**src/rtl/inv_sub_bytes_iter.sv**
```systemverilog
// Iterative AES InvSubBytes: four inverse S-box lanes substitute one 32-bit word
// of the buffered state per cycle, with valid/ready handshakes on both sides.
module inv_sub_bytes_iter #(
  parameter int BYTE   = 8,
  parameter int DWORD  = 32,
  parameter int LENGTH = 128
) (
  input  logic              clk,
  input  logic              rst_n,
  input  logic              in_valid,
  output logic              in_ready,
  input  logic [LENGTH-1:0] in_data,
  output logic              out_valid,
  input  logic              out_ready,
  output logic [LENGTH-1:0] out_data
);

  localparam int NWORD = LENGTH / DWORD;
  localparam int NLANE = DWORD / BYTE;
  localparam int CW    = (NWORD > 1) ? $clog2(NWORD) : 1;

  localparam logic [7:0] INV_SBOX [0:255] = '{
    8'h52, 8'h09, 8'h6a, 8'hd5, 8'h30, 8'h36, 8'ha5, 8'h38, 8'hbf, 8'h40, 8'ha3, 8'h9e, 8'h81, 8'hf3, 8'hd7, 8'hfb,
    8'h7c, 8'he3, 8'h39, 8'h82, 8'h9b, 8'h2f, 8'hff, 8'h87, 8'h34, 8'h8e, 8'h43, 8'h44, 8'hc4, 8'hde, 8'he9, 8'hcb,
    8'h54, 8'h7b, 8'h94, 8'h32, 8'ha6, 8'hc2, 8'h23, 8'h3d, 8'hee, 8'h4c, 8'h95, 8'h0b, 8'h42, 8'hfa, 8'hc3, 8'h4e,
    8'h08, 8'h2e, 8'ha1, 8'h66, 8'h28, 8'hd9, 8'h24, 8'hb2, 8'h76, 8'h5b, 8'ha2, 8'h49, 8'h6d, 8'h8b, 8'hd1, 8'h25,
    8'h72, 8'hf8, 8'hf6, 8'h64, 8'h86, 8'h68, 8'h98, 8'h16, 8'hd4, 8'ha4, 8'h5c, 8'hcc, 8'h5d, 8'h65, 8'hb6, 8'h92,
    8'h6c, 8'h70, 8'h48, 8'h50, 8'hfd, 8'hed, 8'hb9, 8'hda, 8'h5e, 8'h15, 8'h46, 8'h57, 8'ha7, 8'h8d, 8'h9d, 8'h84,
    8'h90, 8'hd8, 8'hab, 8'h00, 8'h8c, 8'hbc, 8'hd3, 8'h0a, 8'hf7, 8'he4, 8'h58, 8'h05, 8'hb8, 8'hb3, 8'h45, 8'h06,
    8'hd0, 8'h2c, 8'h1e, 8'h8f, 8'hca, 8'h3f, 8'h0f, 8'h02, 8'hc1, 8'haf, 8'hbd, 8'h03, 8'h01, 8'h13, 8'h8a, 8'h6b,
    8'h3a, 8'h91, 8'h11, 8'h41, 8'h4f, 8'h67, 8'hdc, 8'hea, 8'h97, 8'hf2, 8'hcf, 8'hce, 8'hf0, 8'hb4, 8'he6, 8'h73,
    8'h96, 8'hac, 8'h74, 8'h22, 8'he7, 8'had, 8'h35, 8'h85, 8'he2, 8'hf9, 8'h37, 8'he8, 8'h1c, 8'h75, 8'hdf, 8'h6e,
    8'h47, 8'hf1, 8'h1a, 8'h71, 8'h1d, 8'h29, 8'hc5, 8'h89, 8'h6f, 8'hb7, 8'h62, 8'h0e, 8'haa, 8'h18, 8'hbe, 8'h1b,
    8'hfc, 8'h56, 8'h3e, 8'h4b, 8'hc6, 8'hd2, 8'h79, 8'h20, 8'h9a, 8'hdb, 8'hc0, 8'hfe, 8'h78, 8'hcd, 8'h5a, 8'hf4,
    8'h1f, 8'hdd, 8'ha8, 8'h33, 8'h88, 8'h07, 8'hc7, 8'h31, 8'hb1, 8'h12, 8'h10, 8'h59, 8'h27, 8'h80, 8'hec, 8'h5f,
    8'h60, 8'h51, 8'h7f, 8'ha9, 8'h19, 8'hb5, 8'h4a, 8'h0d, 8'h2d, 8'he5, 8'h7a, 8'h9f, 8'h93, 8'hc9, 8'h9c, 8'hef,
    8'ha0, 8'he0, 8'h3b, 8'h4d, 8'hae, 8'h2a, 8'hf5, 8'hb0, 8'hc8, 8'heb, 8'hbb, 8'h3c, 8'h83, 8'h53, 8'h99, 8'h61,
    8'h17, 8'h2b, 8'h04, 8'h7e, 8'hba, 8'h77, 8'hd6, 8'h26, 8'he1, 8'h69, 8'h14, 8'h63, 8'h55, 8'h21, 8'h0c, 8'h7d
  };

  typedef enum logic [1:0] {IDLE, BUSY, DONE} state_t;

  state_t            state;
  logic [CW-1:0]     cnt;
  logic [LENGTH-1:0] buffer;
  logic              out_valid_r;
  logic [DWORD-1:0]  word_cur;
  logic [DWORD-1:0]  word_sub;

  assign word_cur = buffer[cnt*DWORD +: DWORD];

  genvar gi;
  generate
    for (gi = 0; gi < NLANE; gi++) begin : g_lane
      assign word_sub[gi*BYTE +: BYTE] = INV_SBOX[word_cur[gi*BYTE +: BYTE]];
    end
  endgenerate

  // DONE accepts a new block in the same cycle its result is taken.
  assign in_ready  = (state == IDLE) | ((state == DONE) & out_ready);
  assign out_valid = out_valid_r;
  assign out_data  = out_valid_r ? buffer : '0;

  always_ff @(posedge clk or negedge rst_n) begin
    if (!rst_n) begin
      state       <= IDLE;
      cnt         <= '0;
      buffer      <= '0;
      out_valid_r <= 1'b0;
    end else begin
      case (state)
        IDLE: begin
          if (in_valid) begin
            buffer <= in_data;
            cnt    <= '0;
            state  <= BUSY;
          end
        end
        BUSY: begin
          buffer[cnt*DWORD +: DWORD] <= word_sub;
          if (cnt == CW'(NWORD - 1)) begin
            cnt         <= '0;
            state       <= DONE;
            out_valid_r <= 1'b1;
          end else begin
            cnt <= cnt + 1'b1;
          end
        end
        DONE: begin
          if (out_ready) begin
            out_valid_r <= 1'b0;
            if (in_valid) begin
              buffer <= in_data;
              cnt    <= '0;
              state  <= BUSY;
            end else begin
              state <= IDLE;
            end
          end
        end
        default: begin
          state       <= IDLE;
          out_valid_r <= 1'b0;
        end
      endcase
    end
  end

endmodule

```
**config.mk**
```make
export PLATFORM = asap7
export DESIGN_NAME = inv_sub_bytes_iter
export DESIGN_NICKNAME = d
export VERILOG_FILES = /design/src/rtl/inv_sub_bytes_iter.sv
export SDC_FILE = /design/constraint.sdc
export NUM_CORES = 1
export LEC_CHECK = 0
export BUFFER_PORTS_ARGS = -buffer_cell BUFx4_ASAP7_75t_R
export CAP_MARGIN = 10
export CELL_PAD_IN_SITES_DETAIL_PLACEMENT = 0
export CELL_PAD_IN_SITES_GLOBAL_PLACEMENT = 1
export CORE_ASPECT_RATIO = 1.5
export CORE_MARGIN = 1
export CORE_UTILIZATION = 45
export CORNER = TC
export CTS_BUF_LIST = BUFx4_ASAP7_75t_R BUFx8_ASAP7_75t_R
export DETAILED_ROUTE_END_ITERATION = 8
export MAX_ROUTING_LAYER = M5
export PLACE_DENSITY_LB_ADDON = 0.1
export SYNTH_ARGS = -nofsm -noshare
export SYNTH_HDL_FRONTEND = slang
export SYNTH_SLANG_ARGS = --single-unit
export TNS_END_PERCENT = 20
```
**constraint.sdc**
```tcl
# times in ps, capacitances in fF
create_clock -name clk -period 960 [get_ports clk]
set_clock_uncertainty 15 [all_clocks]
set_input_delay 192 -clock clk [delete_from_list [all_inputs] [get_ports clk]]
set_output_delay 192 -clock clk [all_outputs]
set_load 1 [all_outputs]
```
[Word level (Yosys, flattened, before mapping)]
Memory sizes are Yosys's and may differ from the RTL's.
Index checks and enable logic that the tools add are counted.
Word-level totals
  memories kept: 4
  register bits after elaboration: 133
  bits in read-only memories: 8192
  logic and storage cells: 60
Memory list
  (name not given): depth 256, width 8, read ports 1, clocked after Yosys merged registers in 0, write ports 0, RTL line 55  | assign word_sub[gi*BYTE +: BYTE] = INV_SBOX[word_cur[gi*BYTE +: BYTE]];
  (name not given): depth 256, width 8, read ports 1, clocked after Yosys merged registers in 0, write ports 0, RTL line 55
  (name not given): depth 256, width 8, read ports 1, clocked after Yosys merged registers in 0, write ports 0, RTL line 55
  (name not given): depth 256, width 8, read ports 1, clocked after Yosys merged registers in 0, write ports 0, RTL line 55
Cells by class
  equality and inequality tests: 6
  magnitude comparators: 4
  multiplexer cells: 25
  shift-type cells: 3
  add/subtract/negate cells: 2
  reduce and logical (&&, ||, !) cells: 5
  bitwise logic cells: 7
Operators with widths (count)
  $mux W128: 3
  $pmux W128 S3: 1
  $bwmux W128: 1
  $shift A32 B34 Y128 const A: 1
  $shiftx A128 B8 Y32: 1
  $shiftx A32 B34 Y128: 1
  $mux W8: 8
  $ge A9 B9 Y1 const B: 4
  $not A8 Y9: 4
  $neg A7 Y34: 1
  $mux W2: 6
  $pmux W2 S3: 2
  $ne A2 B2 Y1 const B: 3
  $reduce_and A3 Y1: 2
  $eq A2 B2 Y1 const B: 2
  $mux W1: 3
  $pmux W1 S3: 1
  $reduce_bool A3 Y1: 1
  $add A2 B1 Y2 const B: 1
  $eq A2 B1 Y1 const B: 1
  $logic_not A2 Y1: 1
  $reduce_and A2 Y1: 1
  $and A1 B1 Y1: 1
  $not A1 Y1: 1
  $or A1 B1 Y1: 1

[Logic depth before layout (Yosys ltp)]
Gate-level depths: netlist of the first run.
  word-level depth: 8
  mapped depth: 14
  depth with buffers taken out: 9

[Worst setup path after synthesis of the first run]
No wires, ideal clock.
  path type: reg2reg
  from: register cnt[0]
  to: register buffer[82]
  buffers on the path: 4
  setup slack: 492.1 ps
  data arrival time: 425.9 ps
  period minus slack after synthesis: 467.9 ps
  stages on the path, launching flop included: 14
  path through: DFFASRHQNx1 -> BUFx12f -> INVx6 -> BUFx12f -> AOI211x1 -> OA211x2 -> BUFx3 -> BUFx6f -> OR3x1 -> AND2x2 -> AO221x1 -> AO32x1 -> OR4x1 -> NAND3x1
Between the ends
  cells in the longest elaborated chain, start to end: 8
  elaborated cells on any way between the ends: 22
RTL lines
  start, declared: RTL line 44  | logic [CW-1:0] cnt;
  start signal, assigned: RTL line 86  | cnt <= cnt + 1'b1;
  $shiftx A128 B8 Y32: RTL line 50  | assign word_cur = buffer[cnt*DWORD +: DWORD];
  $not A8 Y9 (not written as such): RTL line 55
  $mem_v2 Z256 W8
  $mux W8 (not written as such) (2 in a row): RTL line 55
  $shiftx A32 B34 Y128: RTL line 80  | buffer[cnt*DWORD +: DWORD] <= word_sub;
  $bwmux W128 *: RTL line 80
  $pmux W128 S3 *: RTL line 71  | case (state)
  end signal, assigned: RTL line 74  | buffer <= in_data;
  end signal, assigned by index: RTL line 80
  end signal, assigned: RTL line 93  | buffer <= in_data;
  end, declared: RTL line 45  | logic [LENGTH-1:0] buffer;
Every way passes the cells marked *; elsewhere a longest branch is shown, timed or not. The select of a mux whose other input is x is not followed.
A chain may end at the register's enable or synchronous reset.

[Final worst setup path of the first run]
  from: register cnt[0]
  to: register buffer[9]
Same word-level chain as after synthesis.

==> results.ini, run 1 <==
[outcome]
outcome=finished clean

[clock_tree]
clock_sink_count=133
cts_inserted_buffers=17
setup_bufs_post_cts=0
cts_repair_resize_count=0
root_buffer=BUFx8
htree_levels=4
clkTransAtPathRegs_ps=18
cts_buffer_depth=2
holdBufCountCts=0
tritoncts=done
insertion_delay_to_the_later_sink_of_the_worst_skew_pair_ps=70

[worst_setup_path]
cp_startpoint=cnt[0]
cp_data_arrival_time_ps=713
setup.worst_path.class=reg2reg
reg2reg_from=cnt[0]
cp_num_cells=11
cpMaxStageDelayCell=NAND2x1
rrSetupSlack_ps=281
r2r.worst_path.cells=11
critPathCaptureType=flip-flop
critPathMaxStageDelay_ps=126
path_buf_inv=2
worstSetupStartpointType=flip-flop
cpMostUsedCell=AO221x1
crit_path_max_fanout=88
critical_path.top_delay_family=compound AO/OA/AOI/OAI gates
sequence_of_cells_on_the_critical_path=BUFx6f, AND2x2, AO211x2, NAND2x1, BUFx3, AO22x1, AOI211x1, OA21x2, AOI22x1, AO221x1, AO221x1
worstPathRequired_ps=994

[floorplan]
io_pins=262
placeableCoreArea_um2=823
placement_rows=130
dieHeight_um=37.2
die-area_um2=948
fp.dieW_um=25.5
floorplan.initialDensity_pct=45.2

[logic_synthesis]
yosysWarnings=1
post_synth_main_area_contributors=DFFASRHQNx1, AO221x1, AO21x1, BUFx2, OA211x2
async_flop_share_pct=100
top_ff_cell_synth=DFFASRHQNx1
post_synthesis_cell_area_um2=372
largest_area_contributor_in_the_netlist=DFFASRHQNx1
yosys.area.top_type_share_pct=13.6
ys_types=51
synth.avg_cell_area_um2=0.116
number_of_register_bits_inferred_by_synthesis=133
share_of_the_yosys_chip_area_belonging_to_registers_pct=13.6
postSynthCellCount=3192

[min_path]
path_class_of_the_lowest_slack_min_delay_path=reg2reg
hold_start=buffer[50]
hold_path_depth=1

[sta]
layout_min_cycle_time_ps=679
timing.final.hold_violations=0
report.final.slew_viol_count=0
number_of_setup_violations_in_the_final_report=0
setup_tns_ps=0
final_min_period_over_clock_period_pct=70.8
timing.slew.headroom_pct=13.3
rsz0062_at_grt=false
maxClockFrequency_mhz=1470
transition_time_at_the_pin_with_the_least_slew_margin_ps=278

[cells_and_area]
post_route_cells_drive_above_1_share_pct=33.6
multiInputGateArea_um2=281
finalNetCount=3344
fillers=4465
most_common_cell_after_layout_fill_and_taps_aside=AO21x1
insertedDiodeCount=0
final-seq-area_um2=50.4
layout_common_cells=AO21x1, BUFx4, AO221x1
syn_to_final_growth_pct=3.63

[global_routing]
groute.usage.overall_pct=23.7
gr-total-overflow=0
grt_pass1_wl_um=21100
first_global_vias=31800
grt_start_max_net_pins=97

[route]
drtIter0Drc=1597
m2_length_um=4240
final_antenna_net_count=0
routedWlPerCell_um=4.35
detailedRoute.firstPassIterationCount=5
drc=0
dr_total_vias=38400
route.final.wire_length_um=15100
topRoutingLayerUsed=M5
dr_wl_m4_um=2060
m3WireLength_um=7720
vias_per_cell=11.0

[place]
dp_hpwl_um=10500
place.port_buffers=261
gp_routability_congestion=0.782

[run]
maxCapViolCount=0

-- cells in the mapped netlist, drive strengths merged (34+ instances only) --
library cell,count
AOI22,55
OAI21,56
OR3,108
AOI21,52
INV,124
AND3,154
AO22,34
AO32,144
AO21,326
BUF,432
DFFASRHQN,133
OA211,183
OA21,199
OR2,47
AND4,50
AOI211,68
NAND2,178
AO211,68
AND2,170
OR4,64
AO221,261
NOR2,167
-- state kept, by name, summed over array words and instances, names as in the netlist --
name,cells
buffer,128
cnt,2
out_valid,1
state,2
-- final timing paths --
kind,end
setup / recovery,buffer[9]
hold / removal,buffer[50]
setup reg to reg,buffer[9]
hold reg to reg,buffer[50]
max in group asynchronous,buffer[24]
min in group asynchronous,buffer[51]
-- worst register-to-register path: stages (launching register included) --
cell         delay (ps)
DFFASRHQNx1          80
BUFx6f               60
AND2x2               59
AO211x2              45
NAND2x1             128
BUFx3                83
AO22x1               47
AOI211x1             19
OA21x2               32
AOI22x1              15
AO221x1              41
AO221x1              35
-- routing by layer --
metal | vias up | global-route usage, %
M7 | - | -
M1 | 12400 | -
M3 | 4501 | 39.5
M6 | 0 | -
M4 | 838 | 4.33
M2 | 20700 | 36.4
M5 | 0 | 8.14
-- logic make-up after synthesis --
kind of cell / count (synthesis) / synth area share, %
buffers and inverters: 556 / 10.8
adders and majority gates: 12 / 0.423
other: 1 / 0.0118
DFF: 133 / 13.6
AOI/OAI and AO/OA: 1522 / 51.5
xor gates and xnor gates: 17 / 0.733
and+or+nand+nor: 951 / 23.0
-- final cells by class --
type                    instances  share of cell area [%]
flip-flops and latches        133                    13.1
tie cells                     133                    1.51
clock inverters                12                   0.261
multi-input cells            2502                    73.0
well taps                     260                    1.97
clock buffers                  19                   0.825
repair buffers                301                    7.93
inverters                     124                    1.44
-- stage by stage --
step | setup WS [ps] | cell area [um^2] | instances | util [%] | hold slack, ps
after detailed placement | 297 | 381 | 3453 | 46.3 | 58.6
after floorplan | 492 | 378 | 3324 | - | 51.3
after CTS | 299 | 385 | 3484 | 46.8 | 59.3
after global placement | 307 | 381 | 3452 | 46.3 | 59.8
after global routing | 275 | 385 | 3484 | 46.8 | 60.5
final | 281 | 385 | 3484 | 46.8 | 60.4
Power of run 1 is left out: the tool's default activity adds up to more than one toggle a clock period on the data nets, which glitch-free logic cannot reach.
==> run 2: changes to the inputs <==
- clock period: 960 -> 680 ps (I/O delays scaled with it)
==> run 2 against run 1 <==
Against the previous run:
- design area is 1.8% higher
- clock-buffer cell count stayed put
- critical path type unchanged
- flip-flop and latch count stayed put
- sequential share of layout area is 0.23 points lower
- global-route usage is 0.45 points higher
- hold slack worse by 2.7 ps
- routed wire length is 1.6% higher
- critical endpoint is now buffer[60]
- cell count is 1.7% higher
- critical path depth is 1 lower
==> results.ini, run 2 (synthesis results as in run 1) <==
[clock_tree]
root_buffer=BUFx8
cts_buffer_depth=2
cts_repair_resize_count=0
cts_inserted_buffers=17
clkTransAtPathRegs_ps=19
insertion_delay_to_the_later_sink_of_the_worst_skew_pair_ps=71
tritoncts=done
clock_sink_count=133
setup_bufs_post_cts=0
holdBufCountCts=0
htree_levels=4

[sta]
transition_time_at_the_pin_with_the_least_slew_margin_ps=258
number_of_setup_violations_in_the_final_report=0
rsz0062_at_grt=false
setup_tns_ps=0
report.final.slew_viol_count=0
timing.slew.headroom_pct=19.3
layout_min_cycle_time_ps=622
maxClockFrequency_mhz=1610
timing.final.hold_violations=0
final_min_period_over_clock_period_pct=91.5

[cells_and_area]
finalNetCount=3403
multiInputGateArea_um2=281
reg.largest.list=buffer: 128 flops, cnt: 2 flops, state: 2 flops
post_route_cells_drive_above_1_share_pct=34.8
layout_common_cells=AO21x1, BUFx4, AO221x1
registers.top_by_ff_count=buffer
fillers=4470
insertedDiodeCount=0
most_common_cell_after_layout_fill_and_taps_aside=AO21x1
final-seq-area_um2=50.4
largest_register_ffs=128
syn_to_final_growth_pct=5.50

[global_routing]
groute.usage.overall_pct=24.2
first_global_vias=32200
gr-total-overflow=0
grt_start_max_net_pins=92
grt_pass1_wl_um=21500

[worst_setup_path]
r2r.worst_path.cells=10
rrSetupSlack_ps=58
worstSetupStartpointType=flip-flop
cp_data_arrival_time_ps=658
critPathCaptureType=flip-flop
regToRegEndpoint=buffer[60]
setup.worst_path.class=reg2reg
crit_path_max_fanout=75
worstPathRequired_ps=716
reg2reg_from=cnt[0]

[floorplan]
placeableCoreArea_um2=823
dieHeight_um=37.2
io_pins=262
placement_rows=130
die-area_um2=948
floorplan.initialDensity_pct=45.2
fp.dieW_um=25.5

[route]
final_antenna_net_count=0
routedWlPerCell_um=4.34
drc=0
drtIter0Drc=1636
route.final.wire_length_um=15400
vias_per_cell=10.8
detailedRoute.firstPassIterationCount=7
dr_total_vias=38400

[outcome]
outcome=finished clean

[place]
place.port_buffers=261
gp_routability_congestion=0.777
dp_hpwl_um=10800

[run]
maxCapViolCount=0

[min_path]
path_class_of_the_lowest_slack_min_delay_path=in2async

## run 2: layer usage
metal | vias to the layer above | wire length, um | GRT usage [%]
M1 | 12500 | - | -
M2 | 20600 | 4270 | 36.4
M3 | 4408 | 8110 | 42.1
M4 | 830 | 2100 | 4.71
M5 | 0 | 898 | 6.29
M6 | 0 | 0 | -
M7 | - | 0 | -
## run 2: critical path, cell delays in order, from the launching register on
cell	delay [ps]
DFFASRHQNx1	81
INVx6	60
BUFx3	57
AO211x2	62
AND2x2	83
AND4x1	46
AOI221x1	16
OA211x2	39
OA221x2	41
AOI21x1	22
AO221x2	38
## run 2: final cells by class
class / instances / area share, %
multi-input cells: 2502 / 71.7
flip-flops and latches: 133 / 12.9
well taps: 260 / 1.93
tie cells: 133 / 1.48
inverters: 124 / 1.41
repair buffers: 360 / 9.38
clock buffers: 19 / 0.829
clock inverters: 13 / 0.416
## run 2: how the worst max path moves through the flow
stage                 from  slack [ps]  cells past startpoint          to
global placement    cnt[0]          87                     10  buffer[32]
detailed placement  cnt[0]          83                     10  buffer[26]
global route        cnt[0]          56                     10  buffer[92]
CTS                 cnt[0]          82                     11  buffer[82]
finish              cnt[0]          58                     10  buffer[60]
floorplan           cnt[0]         212                     13  buffer[82]
## run 2: metrics by stage
stage | hold slack, ps | setup WS, ps | instances | area, um^2 | utilization (%)
2_1_floorplan | 51.3 | 212 | 3324 | 378 | -
3_3_place_gp | 63.1 | 87.4 | 3512 | 387 | 47.1
3_5_place_dp | 64.1 | 82.7 | 3512 | 387 | 47.1
4_1_cts | 61.1 | 82.5 | 3544 | 392 | 47.7
5_1_grt | 56.7 | 55.7 | 3544 | 392 | 47.7
6_report | 57.6 | 57.9 | 3544 | 392 | 47.7
Power of run 2 is left out for the same reason.
==> run 3: changes to the inputs <==
- CELL_PAD_IN_SITES_DETAIL_PLACEMENT: 0 -> 1
- TNS_END_PERCENT: 20 -> default
==> run 3 against run 2 <==
Against the previous run:
- via count up 0.57%
- flip-flop and latch count unchanged
- routed wire length up 3.1%
- sequential share of layout area about the same
- hold slack worse by 1.4 ps
- fmax down 0.74%
- die area unchanged
==> results.ini, run 3 (synthesis results as in run 1) <==
[worst_setup_path]
cp_data_arrival_time_ps=665
worstPathRequired_ps=718
critPathCaptureType=flip-flop
worstSetupStartpointType=flip-flop
sequence_of_cells_on_the_critical_path=BUFx6f, AND2x2, AO211x2, AND2x2, AO32x1, OR4x1, OR4x1, AOI21x1, AO32x1, AO221x1
cpMaxStageDelayCell=AND2x2
setup.worst_path.class=reg2reg
crit_path_max_fanout=88
critPathMaxStageDelay_ps=85

[sta]
layout_min_cycle_time_ps=627
setup_tns_ps=0
report.final.slew_viol_count=0
number_of_setup_violations_in_the_final_report=0
maxClockFrequency_mhz=1600
final_min_period_over_clock_period_pct=92.2
timing.final.hold_violations=0
transition_time_at_the_pin_with_the_least_slew_margin_ps=265
rsz0062_at_grt=false
timing.slew.headroom_pct=17.1

[route]
dr_total_vias=38600
route.final.wire_length_um=15900
dr_wl_m4_um=1990
routedWlPerCell_um=4.48
vias_per_cell=10.9
drtIter0Drc=1473
detailedRoute.firstPassIterationCount=5
drc=0
m3WireLength_um=8520
final_antenna_net_count=0
m2_length_um=4470

[run]
maxCapViolCount=0

[floorplan]
floorplan.initialDensity_pct=45.2
die-area_um2=948
placeableCoreArea_um2=823
fp.dieW_um=25.5
placement_rows=130
io_pins=262
dieHeight_um=37.2

[clock_tree]
cts_inserted_buffers=17
tritoncts=done
holdBufCountCts=0
clkTransAtPathRegs_ps=19
cts_repair_resize_count=0
cts_buffer_depth=2
setup_bufs_post_cts=0
insertion_delay_to_the_later_sink_of_the_worst_skew_pair_ps=72
clock_sink_count=133
htree_levels=4
root_buffer=BUFx8

[cells_and_area]
most_common_cell_after_layout_fill_and_taps_aside=AO21x1
finalNetCount=3403
syn_to_final_growth_pct=5.54
layout_common_cells=AO21x1, BUFx4, AO221x1
largest_register_ffs=128
insertedDiodeCount=0
registers.top_by_ff_count=buffer
post_route_cells_drive_above_1_share_pct=34.8
reg.largest.list=buffer: 128 flops, cnt: 2 flops, state: 2 flops

[place]
dp_hpwl_um=11200
gp_routability_congestion=0.777
place.port_buffers=261

[global_routing]
groute.usage.overall_pct=25.0
grt_pass1_wl_um=22200
first_global_vias=33400
grt_start_max_net_pins=92
gr-total-overflow=0

[min_path]
path_class_of_the_lowest_slack_min_delay_path=in2async

[outcome]
outcome=finished clean

-- run 3: per-stage QoR --
stage / utilization [%] / hold slack, ps / setup WS, ps / std cells / instance area, um^2
after global routing: 47.7 / 55.3 / 46.1 / 3544 / 392
after CTS: 47.7 / 59.9 / 79.5 / 3544 / 392
final: 47.7 / 56.2 / 53.3 / 3544 / 392
after floorplan: - / 51.3 / 212 / 3324 / 378
after global placement: 47.1 / 63.1 / 87.4 / 3512 / 387
after detailed placement: 47.1 / 65.0 / 81.0 / 3512 / 387
-- run 3: metal layers --
| layer | vias to the layer above | part of all wire [%] | track usage, % |
|---|---|---|---|
| M2 | 21200 | 28 | 37.3 |
| M7 | - | 0 | - |
| M3 | 4190 | 54 | 44.4 |
| M1 | 12500 | - | - |
| M5 | 0 | 5.6 | 6.46 |
| M4 | 688 | 13 | 4.19 |
| M6 | 0 | 0 | - |
-- run 3: layout make-up --
type	count	area, um^2
multi-input cells	2502	281
fillers	5671	430
inverters	124	5.54
clock buffers	20	3.43
well taps	260	7.58
repair buffers	360	36.8
tie cells	133	5.82
clock inverters	12	1.59
flip-flops and latches	133	50.4
-- run 3: final timing paths --
| check | slack [ps] | cells after the start | from | end |
|---|---|---|---|---|
| hold / removal | 56 | 1 | rst_n | buffer[51] |
| max in group asynchronous | 433 | 2 | rst_n | buffer[106] |
| setup / recovery | 53 | 10 | cnt[0] | buffer[0] |
| setup reg to reg | 53 | 10 | cnt[0] | buffer[0] |
| min in group clk | 65 | 2 | buffer[38] | buffer[38] |
| hold reg to reg | 65 | 2 | buffer[38] | buffer[38] |
-- run 3: critical path, delay by kind of cell (launching register included) --
family	cells	cell delay [ps]
simple gates	4	211
compound gates	5	193
buf+inv	1	62
flops	1	81
Power of run 3 is left out for the same reason.
